--- src/rtl/jedro_1_dbus_arbiter.sv ---
// jedro_1_dbus_arbiter: two-master round-robin arbiter for the jedro-1 data bus with response timeout
module jedro_1_dbus_arbiter #(
  parameter int DATA_WIDTH = 32,
  parameter int TIMEOUT    = 15
) (
  input  logic                  clk_i,
  input  logic                  rstn_i,
  input  logic                  m0_stb_i,
  input  logic [3:0]            m0_we_i,
  input  logic [DATA_WIDTH-1:0] m0_addr_i,
  input  logic [DATA_WIDTH-1:0] m0_wdata_i,
  output logic [DATA_WIDTH-1:0] m0_rdata_o,
  output logic                  m0_ack_o,
  output logic                  m0_err_o,
  input  logic                  m1_stb_i,
  input  logic [3:0]            m1_we_i,
  input  logic [DATA_WIDTH-1:0] m1_addr_i,
  input  logic [DATA_WIDTH-1:0] m1_wdata_i,
  output logic [DATA_WIDTH-1:0] m1_rdata_o,
  output logic                  m1_ack_o,
  output logic                  m1_err_o,
  output logic                  s_stb_o,
  output logic [3:0]            s_we_o,
  output logic [DATA_WIDTH-1:0] s_addr_o,
  output logic [DATA_WIDTH-1:0] s_wdata_o,
  input  logic [DATA_WIDTH-1:0] s_rdata_i,
  input  logic                  s_ack_i,
  input  logic                  s_err_i
);
  localparam logic [0:0] IDLE = 1'b0;
  localparam logic [0:0] WAIT = 1'b1;
  localparam logic [7:0] CNT_LAST = 8'(TIMEOUT - 1);
  logic [0:0] state;
  logic [7:0] cnt;
  logic gnt, last_grant, sel, start, timeout, done, fail;
  logic [1:0] valid, stb;
  logic [1:0][3:0] we_in, buf_we;
  logic [1:0][DATA_WIDTH-1:0] addr_in, wdata_in, buf_addr, buf_wdata;
  assign stb      = {m1_stb_i, m0_stb_i};
  assign we_in    = {m1_we_i, m0_we_i};
  assign addr_in  = {m1_addr_i, m0_addr_i};
  assign wdata_in = {m1_wdata_i, m0_wdata_i};
  always_comb begin
    sel     = (valid == 2'b11) ? ~last_grant : valid[1];
    start   = (state == IDLE) && |valid;
    // the strobe cycle itself is not counted as a wait cycle
    timeout = !s_stb_o && (cnt == CNT_LAST);
    done    = (state == WAIT) && (s_ack_i || s_err_i || timeout);
    fail    = s_err_i || !s_ack_i;
  end
  always_ff @(posedge clk_i) begin
    if (!rstn_i) begin
      state      <= IDLE;
      cnt        <= '0;
      gnt        <= 1'b0;
      last_grant <= 1'b1;
      valid      <= '0;
      buf_we     <= '0;
      buf_addr   <= '0;
      buf_wdata  <= '0;
      s_stb_o    <= 1'b0;
      s_we_o     <= '0;
      s_addr_o   <= '0;
      s_wdata_o  <= '0;
      m0_ack_o   <= 1'b0;
      m0_err_o   <= 1'b0;
      m0_rdata_o <= '0;
      m1_ack_o   <= 1'b0;
      m1_err_o   <= 1'b0;
      m1_rdata_o <= '0;
    end else begin
      for (int i = 0; i < 2; i++) begin
        if (stb[i] && !valid[i]) begin
          valid[i]     <= 1'b1;
          buf_we[i]    <= we_in[i];
          buf_addr[i]  <= addr_in[i];
          buf_wdata[i] <= wdata_in[i];
        end else if (done && gnt == 1'(i)) begin
          valid[i] <= 1'b0;
        end
      end
      s_stb_o <= start;
      s_we_o  <= start ? buf_we[sel] : 4'b0;
      if (start) begin
        state     <= WAIT;
        gnt       <= sel;
        cnt       <= '0;
        s_addr_o  <= buf_addr[sel];
        s_wdata_o <= buf_wdata[sel];
      end
      if (state == WAIT && !done && !s_stb_o) cnt <= cnt + 8'd1;
      if (done) begin
        state      <= IDLE;
        last_grant <= gnt;
      end
      m0_ack_o <= done && !fail && !gnt;
      m0_err_o <= done && fail && !gnt;
      m1_ack_o <= done && !fail && gnt;
      m1_err_o <= done && fail && gnt;
      if (done && !fail && !gnt) m0_rdata_o <= s_rdata_i;
      if (done && !fail && gnt) m1_rdata_o <= s_rdata_i;
    end
  end
endmodule

--- config.mk ---
export PLATFORM = asap7
export DESIGN_NAME = jedro_1_dbus_arbiter
export DESIGN_NICKNAME = d
export VERILOG_FILES = /design/src/rtl/jedro_1_dbus_arbiter.sv
export SDC_FILE = /design/constraint.sdc
export NUM_CORES = 1
export LEC_CHECK = 0
export BUFFER_PORTS_ARGS = -buffer_cell BUFx2_ASAP7_75t_R
export CAP_MARGIN = 15
export CORE_UTILIZATION = 51
export CORNER = TC
export CTS_BUF_LIST = BUFx2_ASAP7_75t_R BUFx4_ASAP7_75t_R BUFx8_ASAP7_75t_R
export DETAILED_ROUTE_END_ITERATION = 8
export PLACE_DENSITY = 0.76
export SKIP_LAST_GASP = 1
export SYNTH_ARGS = -nofsm -noshare
export SYNTH_HDL_FRONTEND = slang
export SYNTH_SLANG_ARGS = --single-unit
--- constraint.sdc ---
# times in ps, capacitances in fF
create_clock -name clk_i -period 260 [get_ports clk_i]
set_clock_uncertainty 10 [all_clocks]
set_input_delay 39 -clock clk_i [delete_from_list [all_inputs] [get_ports clk_i]]
set_output_delay 39 -clock clk_i [all_outputs]
set_load 2 [all_outputs]
--- asap7_excerpts/config.mk ---
# From asap7/config.mk (excerpt)
# A value set with ?= is a default, which the design's own settings replace.
export DONT_USE_CELLS          = *x1p*_ASAP7* *xp*_ASAP7*
export DONT_USE_CELLS          += SDF* ICG*
export MIN_ROUTING_LAYER       ?= M2
export MIN_CLK_ROUTING_LAYER   ?= M4
export MAX_ROUTING_LAYER       ?= M7
--- asap7_excerpts/tech.lef ---
# From asap7/lef/asap7_tech_1x_201209.lef (excerpt)
LAYER M1
  TYPE ROUTING ;
  DIRECTION VERTICAL ;
  PITCH 0.036 ;
  WIDTH 0.018 ;
END M1
LAYER M2
  TYPE ROUTING ;
  DIRECTION HORIZONTAL ;
  WIDTH 0.018 ;
  PITCH 0.045 0.036 ;
END M2
LAYER M3
  TYPE ROUTING ;
  DIRECTION VERTICAL ;
  PITCH 0.036 ;
  WIDTH 0.018 ;
END M3
LAYER M4
  TYPE ROUTING ;
  DIRECTION HORIZONTAL ;
  PITCH 0.048 ;
  WIDTH 0.024 ;
END M4
LAYER M5
  TYPE ROUTING ;
  DIRECTION VERTICAL ;
  PITCH 0.048 ;
  WIDTH 0.024 ;
END M5
LAYER M6
  TYPE ROUTING ;
  DIRECTION HORIZONTAL ;
  PITCH 0.064 ;
  WIDTH 0.032 ;
END M6
LAYER M7
  TYPE ROUTING ;
  DIRECTION VERTICAL ;
  PITCH 0.064 ;
  WIDTH 0.032 ;
  TYPE ROUTING ;
  DIRECTION VERTICAL ;
END M7
# From asap7/lef/asap7sc7p5t_28_R_1x_220121a.lef (excerpt)
SITE asap7sc7p5t
  CLASS CORE ;
  SIZE 0.054 BY 0.270 ;
END asap7sc7p5t
--- asap7_excerpts/setRC.tcl ---
# From asap7/setRC.tcl (excerpt)
# kohm/um and fF/um, for estimates until the routed wires are extracted.
set_layer_rc -layer M2 -resistance 4.62311E-02 -capacitance 1.84542E-01
set_layer_rc -layer M3 -resistance 3.63251E-02 -capacitance 1.53955E-01
set_layer_rc -layer M4 -resistance 2.03083E-02 -capacitance 1.89434E-01
set_layer_rc -layer M5 -resistance 1.93005E-02 -capacitance 1.71593E-01
set_layer_rc -layer M6 -resistance 1.18619E-02 -capacitance 1.76146E-01
set_layer_rc -layer M7 -resistance 1.25311E-02 -capacitance 1.47030E-01
set_wire_rc -signal -resistance 3.23151E-02 -capacitance 1.73323E-01
set_wire_rc -clock -resistance 5.13971E-02 -capacitance 1.44549E-01
--- asap7_excerpts/cells.lib ---
/* Parts of the Liberty data used for synthesis and timing (excerpt, values as in the source). It
   holds, for a selection of cell families, the type with the most total area after synthesis of run
   1. Some cells of the worst setup path after layout of run 1 are included. Some of that path's
   arcs have their delay table, with only the index points near the path's slews and loads. Where
   several tables fit an arc's edges, the slowest sets its delay; tables that set no delay on this
   path are left out. The other tables are samples, cut to their first index points. All files have
   the units and conditions of the first. Everything else is left out. */
/* asap7/lib/NLDM/asap7sc7p5t_INVBUF_RVT_TT_nldm_220122.lib.gz */
library (asap7sc7p5t_INVBUF_RVT_TT_nldm_211120) {
  delay_model : table_lookup;
  capacitive_load_unit (1,ff);
  leakage_power_unit : "1pW";
  time_unit : "1ps";
  voltage_unit : "1V";
  input_threshold_pct_fall : 50;
  input_threshold_pct_rise : 50;
  nom_temperature : 25;
  nom_voltage : 0.7;
  output_threshold_pct_fall : 50;
  output_threshold_pct_rise : 50;
  slew_lower_threshold_pct_fall : 10;
  slew_lower_threshold_pct_rise : 10;
  slew_upper_threshold_pct_fall : 90;
  slew_upper_threshold_pct_rise : 90;
  operating_conditions (PVT_0P7V_25C) {
    process : 1;
    temperature : 25;
    voltage : 0.7;
  }
  lu_table_template (delay_template_7x7_x1) {
    variable_1 : input_net_transition;
    variable_2 : total_output_net_capacitance;
  }
  cell (BUFx2_ASAP7_75t_R) {
    area : 0.0729;
    leakage_power () {
      value : 136.426;
    }
    pin (Y) {
      direction : output;
      function : "A";
      max_capacitance : 92.16;
    }
    pin (A) {
      direction : input;
      capacitance : 0.534279;
    }
  }
  cell (BUFx3_ASAP7_75t_R) {
    area : 0.08748;
    pin (Y) {
      direction : output;
      function : "A";
      max_capacitance : 92.16;
      timing () {
        related_pin : "A";
        timing_sense : positive_unate;
        timing_type : combinational;
        cell_fall (delay_template_7x7_x1) {
          index_1 ("20, 40");
          index_2 ("11.52, 23.04");
          values ( \
            "34.4761, 47.1618", \
            "41.1153, 53.6814" \
          );
        }
      }
    }
    pin (A) {
      direction : input;
      capacitance : 0.62959;
    }
  }
  cell (INVx2_ASAP7_75t_R) {
    area : 0.05832;
    pin (Y) {
      direction : output;
      function : "!A";
      max_capacitance : 92.16;
      timing () {
        related_pin : "A";
        timing_sense : negative_unate;
        timing_type : combinational;
        cell_fall (delay_template_7x7_x1) {
          index_1 ("40, 80, 160");
          index_2 ("2.88, 5.76");
          values ( \
            "17.2747, 24.2315", \
            "22.9061, 32.6405", \
            "30.1373, 43.4081" \
          );
        }
      }
    }
    pin (A) {
      direction : input;
      capacitance : 1.19281;
    }
  }
}
/* asap7/lib/NLDM/asap7sc7p5t_OA_RVT_TT_nldm_211120.lib.gz */
library (asap7sc7p5t_OA_RVT_TT_nldm_211120) {
  lu_table_template (delay_template_7x7_x1) {
    variable_1 : input_net_transition;
    variable_2 : total_output_net_capacitance;
  }
  cell (OA211x2_ASAP7_75t_R) {
    area : 0.11664;
    leakage_power () {
      value : 158.446;
    }
    pin (Y) {
      direction : output;
      function : "(A1 * B * C) + (A2 * B * C)";
      max_capacitance : 92.16;
      timing () {
        related_pin : "C";
        timing_sense : positive_unate;
        timing_type : combinational;
        when : "(A1 * A2 * B)";
        cell_fall (delay_template_7x7_x1) {
          index_1 ("40, 80");
          index_2 ("1.44, 2.88");
          values ( \
            "49.774, 53.8421", \
            "64.0913, 68.2256" \
          );
        }
      }
    }
    pin (A1) {
      direction : input;
      capacitance : 0.488092;
    }
    pin (A2) {
      direction : input;
      capacitance : 0.516908;
    }
    pin (B) {
      direction : input;
      capacitance : 0.393812;
    }
    pin (C) {
      direction : input;
      capacitance : 0.404454;
    }
  }
}
/* asap7/lib/NLDM/asap7sc7p5t_SEQ_RVT_TT_nldm_220123.lib */
library (asap7sc7p5t_SEQ_RVT_TT_nldm_220123) {
  lu_table_template (delay_template_7x7) {
    variable_1 : input_net_transition;
    variable_2 : total_output_net_capacitance;
  }
  power_lut_template (passive_power_template_7x1) {
    variable_1 : input_transition_time;
  }
  cell (DFFHQNx1_ASAP7_75t_R) {
    area : 0.2916;
    leakage_power () {
      value : 229.737;
    }
    pin (QN) {
      direction : output;
      function : "IQN";
      max_capacitance : 46.08;
      timing () {
        related_pin : "CLK";
        timing_sense : non_unate;
        timing_type : rising_edge;
        cell_rise (delay_template_7x7) {
          index_1 ("10, 20, 40");
          index_2 ("1.44, 2.88, 5.76, 11.52");
          values ( \
            "53.4897, 61.4278, 74.7336, 98.3684", \
            "56.7494, 64.6866, 77.9935, 101.628", \
            "62.1524, 70.0953, 83.3979, 107.046" \
          );
        }
      }
    }
    pin (CLK) {
      direction : input;
      capacitance : 0.474736;
      internal_power () {
        when : "(!D * !QN)";
        fall_power (passive_power_template_7x1) {
          index_1 ("5, 10");
          values ( \
            "0.573837, 0.570405" \
          );
        }
      }
    }
    pin (D) {
      direction : input;
      capacitance : 0.558822;
    }
    ff (IQN,IQNN) {
      clocked_on : "CLK";
      next_state : "!D";
    }
  }
}
/* asap7/lib/NLDM/asap7sc7p5t_SIMPLE_RVT_TT_nldm_211120.lib.gz */
library (asap7sc7p5t_SIMPLE_RVT_TT_nldm_211120) {
  cell (NAND2x1_ASAP7_75t_R) {
    area : 0.08748;
    leakage_power () {
      value : 91.2355;
    }
    pin (Y) {
      direction : output;
      function : "(!A) + (!B)";
      max_capacitance : 46.08;
    }
    pin (A) {
      direction : input;
      capacitance : 0.990183;
    }
    pin (B) {
      direction : input;
      capacitance : 0.990331;
    }
  }
}
---- Use of the excerpt's cells after synthesis of run 1 ----
cells by type
  library cell                   count  total area (um^2)
  DFFHQNx1                       286    83.398
  OA211x2                        345    40.241
  NAND2x1                        212    18.546
  BUFx2                          116    8.456
  BUFx3                          8      0.700
  types not in the excerpt (23)  351    27.090
  all cells                      1318   178.430

---- Cell delays on the worst setup path of the routed design of run 1 ----
With extracted wires. A load is pins plus wire; the timer also models wire resistance, so a delay can differ from the table's value at that load.
start of the path
  kind .................................... flip-flop to flip-flop
  launch clock arrival .................... 92.2 ps
arcs
  library cell  arc        transitions   input wire delay (ps)  input slew (ps)  load capacitance (fF)  arc delay (ps)
  DFFHQNx1      CLK to QN  rise to rise  0.0                    15.8             5.08                   73.3
  INVx2         A to Y     rise to fall  0.3                    57.2             5.39                   26.2
  BUFx3         A to Y     fall to fall  0.9                    32.5             13.32                  36.9
  OA211x2       C to Y     fall to fall  7.0                    43.9             1.67                   51.8
  AOI21x1       B to Y     fall to rise  0.2                    16.4             0.82                   14.1
  OA211x2       A2 to Y    rise to rise  0.1                    23.9             0.59                   28.6
end of the path
  data arrival time ....................... 331.8 ps
  data required time ...................... 327.1 ps
  slack ................................... -4.6 ps

==> results of run 1 <==
-- metrics by stage --
stage                     std cells  TNS [ps]  setup WS (ps)  power (W)
final                          2240     -25.5          -4.64    0.00332
after floorplan                1318         0           6.61    0.00200
after CTS                      2105         0           3.62    0.00326
after global placement         1694         0           10.3    0.00215
after detailed placement       1694         0           6.99    0.00216
after global routing           2240      -120          -7.74    0.00339
-- worst reg2reg max path: stages, from the launching register on --
cell,delay (ps)
DFFHQNx1,73
INVx2,27
BUFx3,38
OA211x2,59
AOI21x1,14
OA211x2,29
-- power groups by stage --
stage                     clock network, W  registers, W  logic [W]
final                              0.00105       0.00151   0.000756
after global routing               0.00109       0.00151   0.000788
after CTS                          0.00105       0.00151   0.000706
after detailed placement                 0       0.00155   0.000610
after global placement                   0       0.00155   0.000606
after floorplan                          0       0.00154   0.000459
-- worst paths after layout --
check	slack [ps]	endpoint	startpoint
hold reg to reg	60	m0_err_o	gnt
setup / recovery	-5	s_addr_o[17]	valid[1]
hold / removal	5	buf_we[0]	m0_we_i[0]
setup reg to reg	-5	s_addr_o[17]	valid[1]
-- metal layers --
layer / up-vias / track usage
M1: 6101 / -
M2: 8461 / 0.288
M3: 1370 / 0.257
M4: 217 / 0.0348
M5: 0 / 0.0357
M6: 0 / 0
M7: - / 0
-- flip-flops by register name, summed over array words and instances (netlist names), 2 cells and up --
signal      count
cnt             8
buf_addr       64
s_we_o          4
valid           2
s_addr_o       32
buf_wdata      64
s_wdata_o      32
m1_rdata_o     32
m0_rdata_o     32
buf_we          8
-- what timing repair did --
item,CTS,global route
hold buffers,352,129
gates resized for setup,0,5
setup buffers,0,6
endpoints found under the hold margin,206,113
setup endpoints to repair,0,40
-- area by class of cell --
| cell class | count | area (um2) |
|---|---|---|
| Inverter | 156 | 6.85 |
| Multi-Input combinational cell | 746 | 78.3 |
| Sequential cell | 286 | 83.4 |
| Fill cell | 1391 | 95.4 |
| Clock buffer | 58 | 8.46 |
| Clock inverter | 1 | 0.0583 |
| Tap cell | 136 | 3.97 |
| Timing Repair Buffer | 857 | 65.6 |
-- cells in the final DEF, fill, tap and decap left out, types with 2 or more instances in the layout --
master	count
BUFx4	6
OA211x2	345
OR4x1	3
DFFHQNx2	3
OA21x2	10
AND5x1	3
BUFx2	802
BUFx8	41
BUFx3	39
NOR2x1	5
NAND2x2	2
AOI21x1	65
AND4x2	2
BUFx6f	22
INVx1	154
AO21x1	67
DFFHQNx1	283
OR2x2	3
AND4x1	3
OA31x2	2
NAND2x1	211
INVx2	3
BUFx10	3
AND2x2	7
AND3x1	9
OR3x1	3
-- kinds of logic (layout without fill, tap and decap cells) --
kind of cell,after synthesis,after routing,share of synthesized area
and+or+nand+nor,255,255,0.128
buffers and inverters,286,1072,0.0940
AOI/OAI and AO/OA,491,491,0.311
DFF,286,286,0.467
==> impl_results.md, run 1 <==
* Ant. Diodes at 0
* Crit path largest cell delay at 73 ps
* Startpoint Class: register
* Final Critical Period at between 200 and 300 ps
* Distinct cells, synth at 28
* Hold WC Path Type: in -> reg
* Mapped Area at about 180 um2
* Clock tree sinks at 286
* Die Wd at 20.7 um
* Drt first-iter violations at 468
* Root buffer cell: BUFx4
* Largest net degree at the start of global routing at 69
* Gr ovfl total at 0
* Top layer in use: M5
* Mean area per synthesized cell at 0.135 um2
* R2r worst-path depth at 5
* Cell Pwr Density at between 10,000 and 15,000 nW/um2
* Worst EP required at 327 ps
* Design area at 247 um2
* Site Rows at 68
* DR DRC count at 0
* Synth top area share at 0.467
* Clock latency on the worst-skew pair at around 90 ps
* Tot GR Track Use at 0.126
* Final net count at 2,256
* GPL Wtd Cong at 0.564
* Hold Fails Final Rpt at 0
* CTS tree: done
* I/O pins at 311
* Top Family by Delay on Critical Path: compound AO/OA/AOI/OAI gates
* Number of global-route vias before repair at ~14,000
* Primary FF master, synth: DFFHQNx1
* P&R area growth vs syn at 38.2%
* CTS buffer count at 35
* Net Switching at 0.000858 W
* Initial Util at 0.522
* HPWL after DPL at 2840 um
* Placed Area at 202 um2
* Area leader, netlist: DFFHQNx1
* CTS max path bufs at 3
* Post-synth ARST share at 0
* Critical Path AT at 332 ps
* Worst vdd ir at between 4 and 5 mV
* Number of I/O port buffers at 310
* M2 Wirelength at 1640 um
* Slew HR at 0.620
* # Max-Cap Violations at 0
* RSZ-0062 raised after global routing: true
* CP max stage cell: DFFHQNx1
* Syn_nets at approximately 1,500
* Seq/Total Area, Yosys at 0.467
* CP most frequent cell: OA211x2
* Most frequent cell after synthesis: OA211x2
* #FFs+latches synth at 286
* Seq pwr share at 0.455
* Post-route setup slack at -4.64 ps
* Die H at 20.7 um
* Slew of the pin with the lowest slew margin at 122 ps
* Drt wl/cell at 2.17 um
* Wire length on M4 at 597 um
* Switch share at 0.259
* Fin crit share at 1.02
* Top cells by area, synth: DFFHQNx1 47%, OA211x2 23%, NAND2x1 10%
* Clock Power Share at 0.317
* Crit end category: register
* Crit Path Class: reg -> reg
* Status: finished with violations
* Reg clk slew, reported paths at 16 ps
* DR WL M3 at 2420 um
* H-tree Lvls at 2
* Buf/Inv on CP at 2
* Router iterations before antenna repair at 4
* Via density at 7.21
* DRT Wirelength at 4860 um
* Final Max Tran Viols at 0
* Failing checks: setup timing
* Routed Antenna Nets at 0
* Total die area at roughly 430 um2
* Post-Syn Instances at 1,318
* Fin util at 0.721
* # setup viols final at 14
* Max FO, Critical Path at 21
* Core Footprint at 342 um2
* P_leak at 227 nW
* Synth warn at 1
* Fmax at 3780 MHz
* Number of stages on the worst setup path at 5
* Critical-path cell list: INVx2, BUFx3, OA211x2, AOI21x1, OA211x2
* WHS Path Cells at 4
* Share of cells above drive strength 1 at 0.615
* Comb pwr share at 0.228
* Via count at ~16,000
* Cell Int Power at 0.00246 W
* First-pass GRT wire length at 7200 um
* Final Hold Slack at ~4.8 ps
* Synth cell count leaders: 345 x OA211x2, 286 x DFFHQNx1, 212 x NAND2x1
Power figures use the tool's default switching activity.
==> inputs of run 2 (changes only) <==
--- a/config.mk
+++ b/config.mk
@@ -12,6 +12,7 @@
 export CTS_BUF_LIST = BUFx2_ASAP7_75t_R BUFx4_ASAP7_75t_R BUFx8_ASAP7_75t_R
 export DETAILED_ROUTE_END_ITERATION = 8
 export PLACE_DENSITY = 0.76
+export REMOVE_ABC_BUFFERS = 1
 export SKIP_LAST_GASP = 1
 export SYNTH_ARGS = -nofsm -noshare
 export SYNTH_HDL_FRONTEND = slang
==> impl_results.md, run 2 (synthesis results as in run 1) <==
* CTS buffer count at 35 (unchanged)
* Hold WC Path Type: in -> reg
* M2 usage at 0.301 (+0.0133)
* Top Family by Delay on Critical Path: flip-flops
* Final Critical Period at 264 ps (-0.791 ps)
* H-tree Lvls at 2 (unchanged)
* Initial Util at 0.522 (unchanged)
* Clock latency on the worst-skew pair at 94 ps (about the same)
* Total power draw at 0.00330 W (-0.62%)
* Worst EP required at 327 ps (about the same)
* CTS max path bufs at 3 (unchanged)
* CP max stage cell: DFFHQNx2
* M4 Track Usage GR at 0.0375 (+0.00262)
* Die H at 20.7 um (unchanged)
* Final Max Tran Viols at 0 (unchanged)
* P&R area growth vs syn at 39.3%
* Status: finished with violations
* Final net count at 2,286 (+1.3%)
* RSZ-0062 raised after global routing: true
* Final Hold Slack at 4.45 ps (-0.298 ps)
* Hold path startpoint: s_rdata_i[29]
* GPL Wtd Cong at 0.576 (+2.1%)
* Place WS at -8.21 ps (-15.2 ps)
* Number of stages on the worst setup path at 4 (-1)
* Fmax at 3790 MHz (+0.30%)
* DR DRC count at 0 (unchanged)
* Buf/Inv on CP at 2 (unchanged)
* Slew HR at 0.643 (+0.0228)
* Worst vdd ir at 4.28 mV (+3.0%)
* Drt first-iter violations at 431 (-7.9%)
* Fin util at 0.726 (+0.00529)
* Max FO, Critical Path at 46 (+120%)
* Site Rows at 68 (unchanged)
* Number of I/O port buffers at 310 (unchanged)
* Critical Path AT at 331 ps (about the same)
* Number of global-route vias before repair at 14,300 (-0.43%)
* Reg clk slew, reported paths at 15 ps (about the same)
* Crit path largest cell delay at 70 ps (-4 ps)
* Regs by FF count: buf_addr x64, buf_wdata x64
* GRT busiest layer: M2
* Via density at 7.28 (+0.98%)
* P_leak at 229 nW (+0.83%)
* Via count at 16,500 (+2.2%)
* Total die area at 429 um2 (unchanged)
* Tot GR Track Use at 0.127 (+0.000596)
* DP Cell Count at 1,706 (+0.71%)
* Router iterations before antenna repair at 4 (unchanged)
* DRT Wirelength at 5090 um (+4.8%)
* Gr ovfl total at 0 (unchanged)
* Core Footprint at 342 um2 (unchanged)
* I/O pins at 311 (unchanged)
* Final non-filler cell total at 2,268 (+1.3%)
* Post-route setup slack at -3.85 ps (+0.791 ps)
* Largest net degree at the start of global routing at 57 (-17%)
* WHS Path Cells at 4 (unchanged)
* Share of cells above drive strength 1 at 0.621 (+0.00599)
* Reg2reg start: state
* Ant. Diodes at 0 (unchanged)
* CTS tree: done
* Critical-path cell list: BUFx10, NAND2x2, BUFx6f, OA211x2
* R2r worst-path depth at 4 (-1)
* Root buffer cell: BUFx4
* Crit Path Class: reg -> reg
* Crit end category: register
* # Max-Cap Violations at 0 (unchanged)
* # setup viols final at 21 (+7)
* Drt wl/cell at 2.24 um (+3.5%)
* CP Launch Point: state
* Fillers at 1,434 (+3.1%)
* Cell Pwr Density at 13,300 nW/um2 (-1.3%)
* Fin crit share at 1.01 (-0.00304)
* Die Wd at 20.7 um (unchanged)
* M3 Track Usage GR at 0.249 (-0.00836)
* Clock tree sinks at 286 (unchanged)
* Routed Antenna Nets at 0 (unchanged)
* First-pass GRT wire length at 7230 um (+0.39%)
* Most frequent cells in the layout: 823 x BUFx2, 345 x OA211x2, 283 x DFFHQNx1
* Commonest non-fill, non-tap cell in the layout: BUFx2
* Hold Fails Final Rpt at 0 (unchanged)
* HPWL after DPL at 2890 um (+1.8%)
* Failing checks: setup timing
* Startpoint Class: register
* Slew of the pin with the lowest slew margin at 114 ps (-7.31 ps)
==> run 2: changes by cell type in the layout (fill, tap and decap cells not counted), moves of 2 or more <==
cell / delta
OR4x1: -2
BUFx3: +6
BUFx2: +21
OR4x2: +2
BUFx6f: +4
BUFx8: -4
==> run 2: path summary, 6_finish.rpt <==
path                                  endpoint  slack, ps
worst max-delay path              s_wdata_o[7]         -4
worst min-delay path            m1_rdata_o[29]          4
worst max register to register    s_wdata_o[7]         -4
worst min register to register        m0_ack_o         54
==> run 2: per-stage QoR <==
| stage | setup TNS (ps) | instance area (um2) |
|---|---|---|
| after floorplan | -103648 | 168 |
| after global placement | -7.93 | 203 |
| after detailed placement | -16.5 | 203 |
| after CTS | -0.218 | 237 |
| after global routing | -105 | 248 |
| final | -43.5 | 248 |
==> run 2: worst register-to-register path: cells and delay by family (launching register included) <==
family | cells | stage delay, ps
flops | 1 | 70
compound gates | 1 | 67
simple gates | 1 | 34
buf+inv | 2 | 68
==> run 2: report_power, final <==
| group | switching (W) | total, W | internal, W | leakage (nW) |
|---|---|---|---|---|
| clock | 0.000455 | 0.00102 | 0.000563 | 10.4 |
| sequential | 0.0000628 | 0.00151 | 0.00145 | 64.4 |
| combinational | 0.000352 | 0.000769 | 0.000416 | 154 |
| total | 0.000870 | 0.00330 | 0.00243 | 229 |
==> run 2: what timing repair did <==
action | in CTS | in global routing
setup buffers | 1 | 1
gates cloned | 0 | 1
endpoints found under the hold margin | 212 | 139
gates resized for setup | 3 | 5
endpoints found under the setup margin | 8 | 69
hold buffers | 354 | 148
pin swaps | 0 | 3
==> run 2: metal layers <==
layer  share of wire  routed length [um]  vias up
M1                 -                   -     6163
M2              0.34                1720     8719
M3              0.49                2510     1439
M4              0.13                 668      186
M5             0.036                 184        2
M6                 0                   0        2
M7           0.00039                   2        -
==> run 2: layout make-up <==
type / count / area (um2) / area share
Inverter: 156 / 6.85 / 0.0276
Multi-Input combinational cell: 747 / 78.5 / 0.316
Clock buffer: 55 / 7.93 / 0.0319
Clock inverter: 2 / 0.117 / 0.000469
Timing Repair Buffer: 886 / 67.7 / 0.272
Sequential cell: 286 / 83.4 / 0.336
Tap cell: 136 / 3.97 / 0.0160
==> inputs of run 3 (changes only) <==
--- a/config.mk
+++ b/config.mk
@@ -7,7 +7,7 @@
 export LEC_CHECK = 0
 export BUFFER_PORTS_ARGS = -buffer_cell BUFx2_ASAP7_75t_R
 export CAP_MARGIN = 15
-export CORE_UTILIZATION = 51
+export CORE_UTILIZATION = 54
 export CORNER = TC
 export CTS_BUF_LIST = BUFx2_ASAP7_75t_R BUFx4_ASAP7_75t_R BUFx8_ASAP7_75t_R
 export DETAILED_ROUTE_END_ITERATION = 8
==> constraint.sdc (replaced) <==
# times in ps, capacitances in fF
create_clock -name clk_i -period 307 [get_ports clk_i]
set_clock_uncertainty 10 [all_clocks]
set_input_delay 46.05 -clock clk_i [delete_from_list [all_inputs] [get_ports clk_i]]
set_output_delay 46.05 -clock clk_i [all_outputs]
set_load 2 [all_outputs]
==> impl_results.md, run 3 (synthesis results as in run 1) <==
* Status: complete, no violations
* CTS tree: done
* Crit Path Class: reg -> reg
* Router iterations before antenna repair at 4 (unchanged)
* Final non-filler cell total at 2,062 (-9.1%)
* Share of cells above drive strength 1 at 0.579 (-0.0421)
* Max FO, Critical Path at 42 (-8.7%)
* First-pass GRT wire length at 6990 um (-3.3%)
* DR WL M3 at 2070 um (-18%)
* Fin crit share at 0.966 (-0.0485)
* Number of I/O port buffers at 310 (unchanged)
* Fmax at 3370 MHz (-11%)
* # Max-Cap Violations at 0 (unchanged)
* Crit end category: register
* Routed Antenna Nets at 0 (unchanged)
* Clock tree sinks at 286 (unchanged)
* # setup viols final at 0 (-100%)
* Clock latency on the worst-skew pair at 94 ps (about the same)
* Top layer in use: M5
* Die Wd at 20.2 um (-2.5%)
* Via density at 7.33 (+0.70%)
* Reg area at 83.4 um2 (unchanged)
* Worst vdd ir at 3.41 mV (-20%)
* CTS buffer count at 35 (unchanged)
* Worst EP required at 386 ps (+58 ps)
* Number of global-route vias before repair at 14,200 (-0.36%)
* Hold WC Path Type: in -> reg
* Gr ovfl total at 0 (unchanged)
* Via count at 15,100 (-8.4%)
* Final net count at 2,084 (-8.8%)
* Design area at 231 um2 (-6.9%)
* Critical Path AT at 375 ps (+44 ps)
* RSZ-0062 raised after global routing: false
* CTS max path bufs at 3 (unchanged)
* DP Cell Count at 1,659 (-2.8%)
* Footprint of the multi-input gates at 78.3 um2 (-0.28%)
* Cell Pwr Density at 11,600 nW/um2 (-13%)
* Wire length on M4 at 673 um (+0.75%)
* Final Critical Period at 297 ps (+32.8 ps)
* CTS resizes at 0 (-3)
* H-tree Lvls at 2 (unchanged)
* Largest net degree at the start of global routing at 89 (+56%)
* Total die area at 407 um2 (-5.0%)
* Startpoint Class: register
* Commonest non-fill, non-tap cell in the layout: BUFx2
* Slew of the pin with the lowest slew margin at 186 ps (+71.9 ps)
* HPWL after DPL at 2640 um (-8.7%)
* Root buffer cell: BUFx4
* Most frequent cells in the layout: 669 x BUFx2, 345 x OA211x2, 283 x DFFHQNx1
* DRT Wirelength at 4450 um (-13%)
* Core Footprint at 328 um2 (-4.0%)
* # hold bufs at CTS at 344 (-2.8%)
* Initial Util at 0.544 (+0.0220)
* Tot GR Track Use at 0.129 (+0.00181)
* I/O pins at 311 (unchanged)
* P_leak at 207 nW (-9.6%)
* M2 Wirelength at 1550 um (-9.8%)
* Drt first-iter violations at 393 (-8.8%)
* Final Max Tran Viols at 0 (unchanged)
* Hold Fails Final Rpt at 0 (unchanged)
* Reg clk slew, reported paths at 17 ps (about the same)
* Slew HR at 0.418 (-0.225)
* Die H at 20.2 um (-2.5%)
* Regs by FF count: buf_addr x64, buf_wdata x64
* Fillers at 1,461 (+1.9%)
* GPL Wtd Cong at 0.576 (about the same)
* DR DRC count at 0 (unchanged)
* Ant. Diodes at 0 (unchanged)
* Drt wl/cell at 2.16 um (-3.9%)
* P&R area growth vs syn at 29.6%
* Site Rows at 67 (-1.5%)
* Setup Fix Bufs, Post-CTS at 0 (-1)
* Placed Area at 198 um2 (-2.4%)
## run 3: cell count changes in the layout (fill, tap and decap cells not counted), moves of 2 or more
cell / previous run / this run
OR4x2: 3 / 1
OR4x1: 1 / 3
BUFx8: 37 / 32
BUFx3: 45 / 12
BUFx10: 4 / 2
BUFx6f: 26 / 13
BUFx2: 823 / 669
INVx3: 0 / 3
## run 3: through the flow
| stage | power, W | hold WS, ps | TNS (ps) | util | setup slack [ps] |
|---|---|---|---|---|---|
| 2_1_floorplan | 0.00168 | 38.6 | -90206 | - | -485 |
| 3_3_place_gp | 0.00181 | 63.3 | 0 | 0.605 | 32.5 |
| 4_1_cts | 0.00267 | -3.97 | 0 | 0.704 | 24.5 |
| 6_report | 0.00267 | 5.73 | 0 | 0.704 | 10.4 |
| 3_5_place_dp | 0.00181 | 66.1 | 0 | 0.605 | 31.4 |
| 5_1_grt | 0.00274 | 0.303 | 0 | 0.704 | 7.98 |
## run 3: worst paths after layout
path	from	endpoint	slack [ps]	cells after the start
max	state	gnt	10	5
min	m1_wdata_i[26]	buf_wdata[58]	6	4
max reg2reg	state	gnt	10	5
min reg2reg	gnt	m0_err_o	63	1
## run 3: critical path, cell delays in order (launching register included)
cell and delay [ps]:
DFFHQNx2 79, BUFx6f 34, BUFx6f 43, OA211x2 55, AO21x1 22, AND2x2 19
## run 3: area by class of cell
type                            instances  share of cell area
Clock inverter                          6             0.00189
Inverter                              156              0.0296
Multi-Input combinational cell        746               0.338
Clock buffer                           49              0.0302
Tap cell                              134              0.0169
Timing Repair Buffer                  685               0.222
Sequential cell                       286               0.361
## run 3: per-layer routing
| layer | track usage | vias to the layer above |
|---|---|---|
| M4 | 0.0504 | 183 |
| M1 | - | 5753 |
| M7 | 0 | - |
| M5 | 0.0280 | 0 |
| M2 | 0.295 | 7929 |
| M3 | 0.256 | 1251 |
| M6 | 0 | 0 |
## run 3: power by group
| group | internal, W | total (W) | switching (W) | leakage [nW] |
|---|---|---|---|---|
| registers | 0.00123 | 0.00128 | 0.0000527 | 64.4 |
| clock network | 0.000425 | 0.000812 | 0.000387 | 9.52 |
| logic | 0.000310 | 0.000584 | 0.000274 | 133 |
| total | 0.00196 | 0.00267 | 0.000714 | 207 |
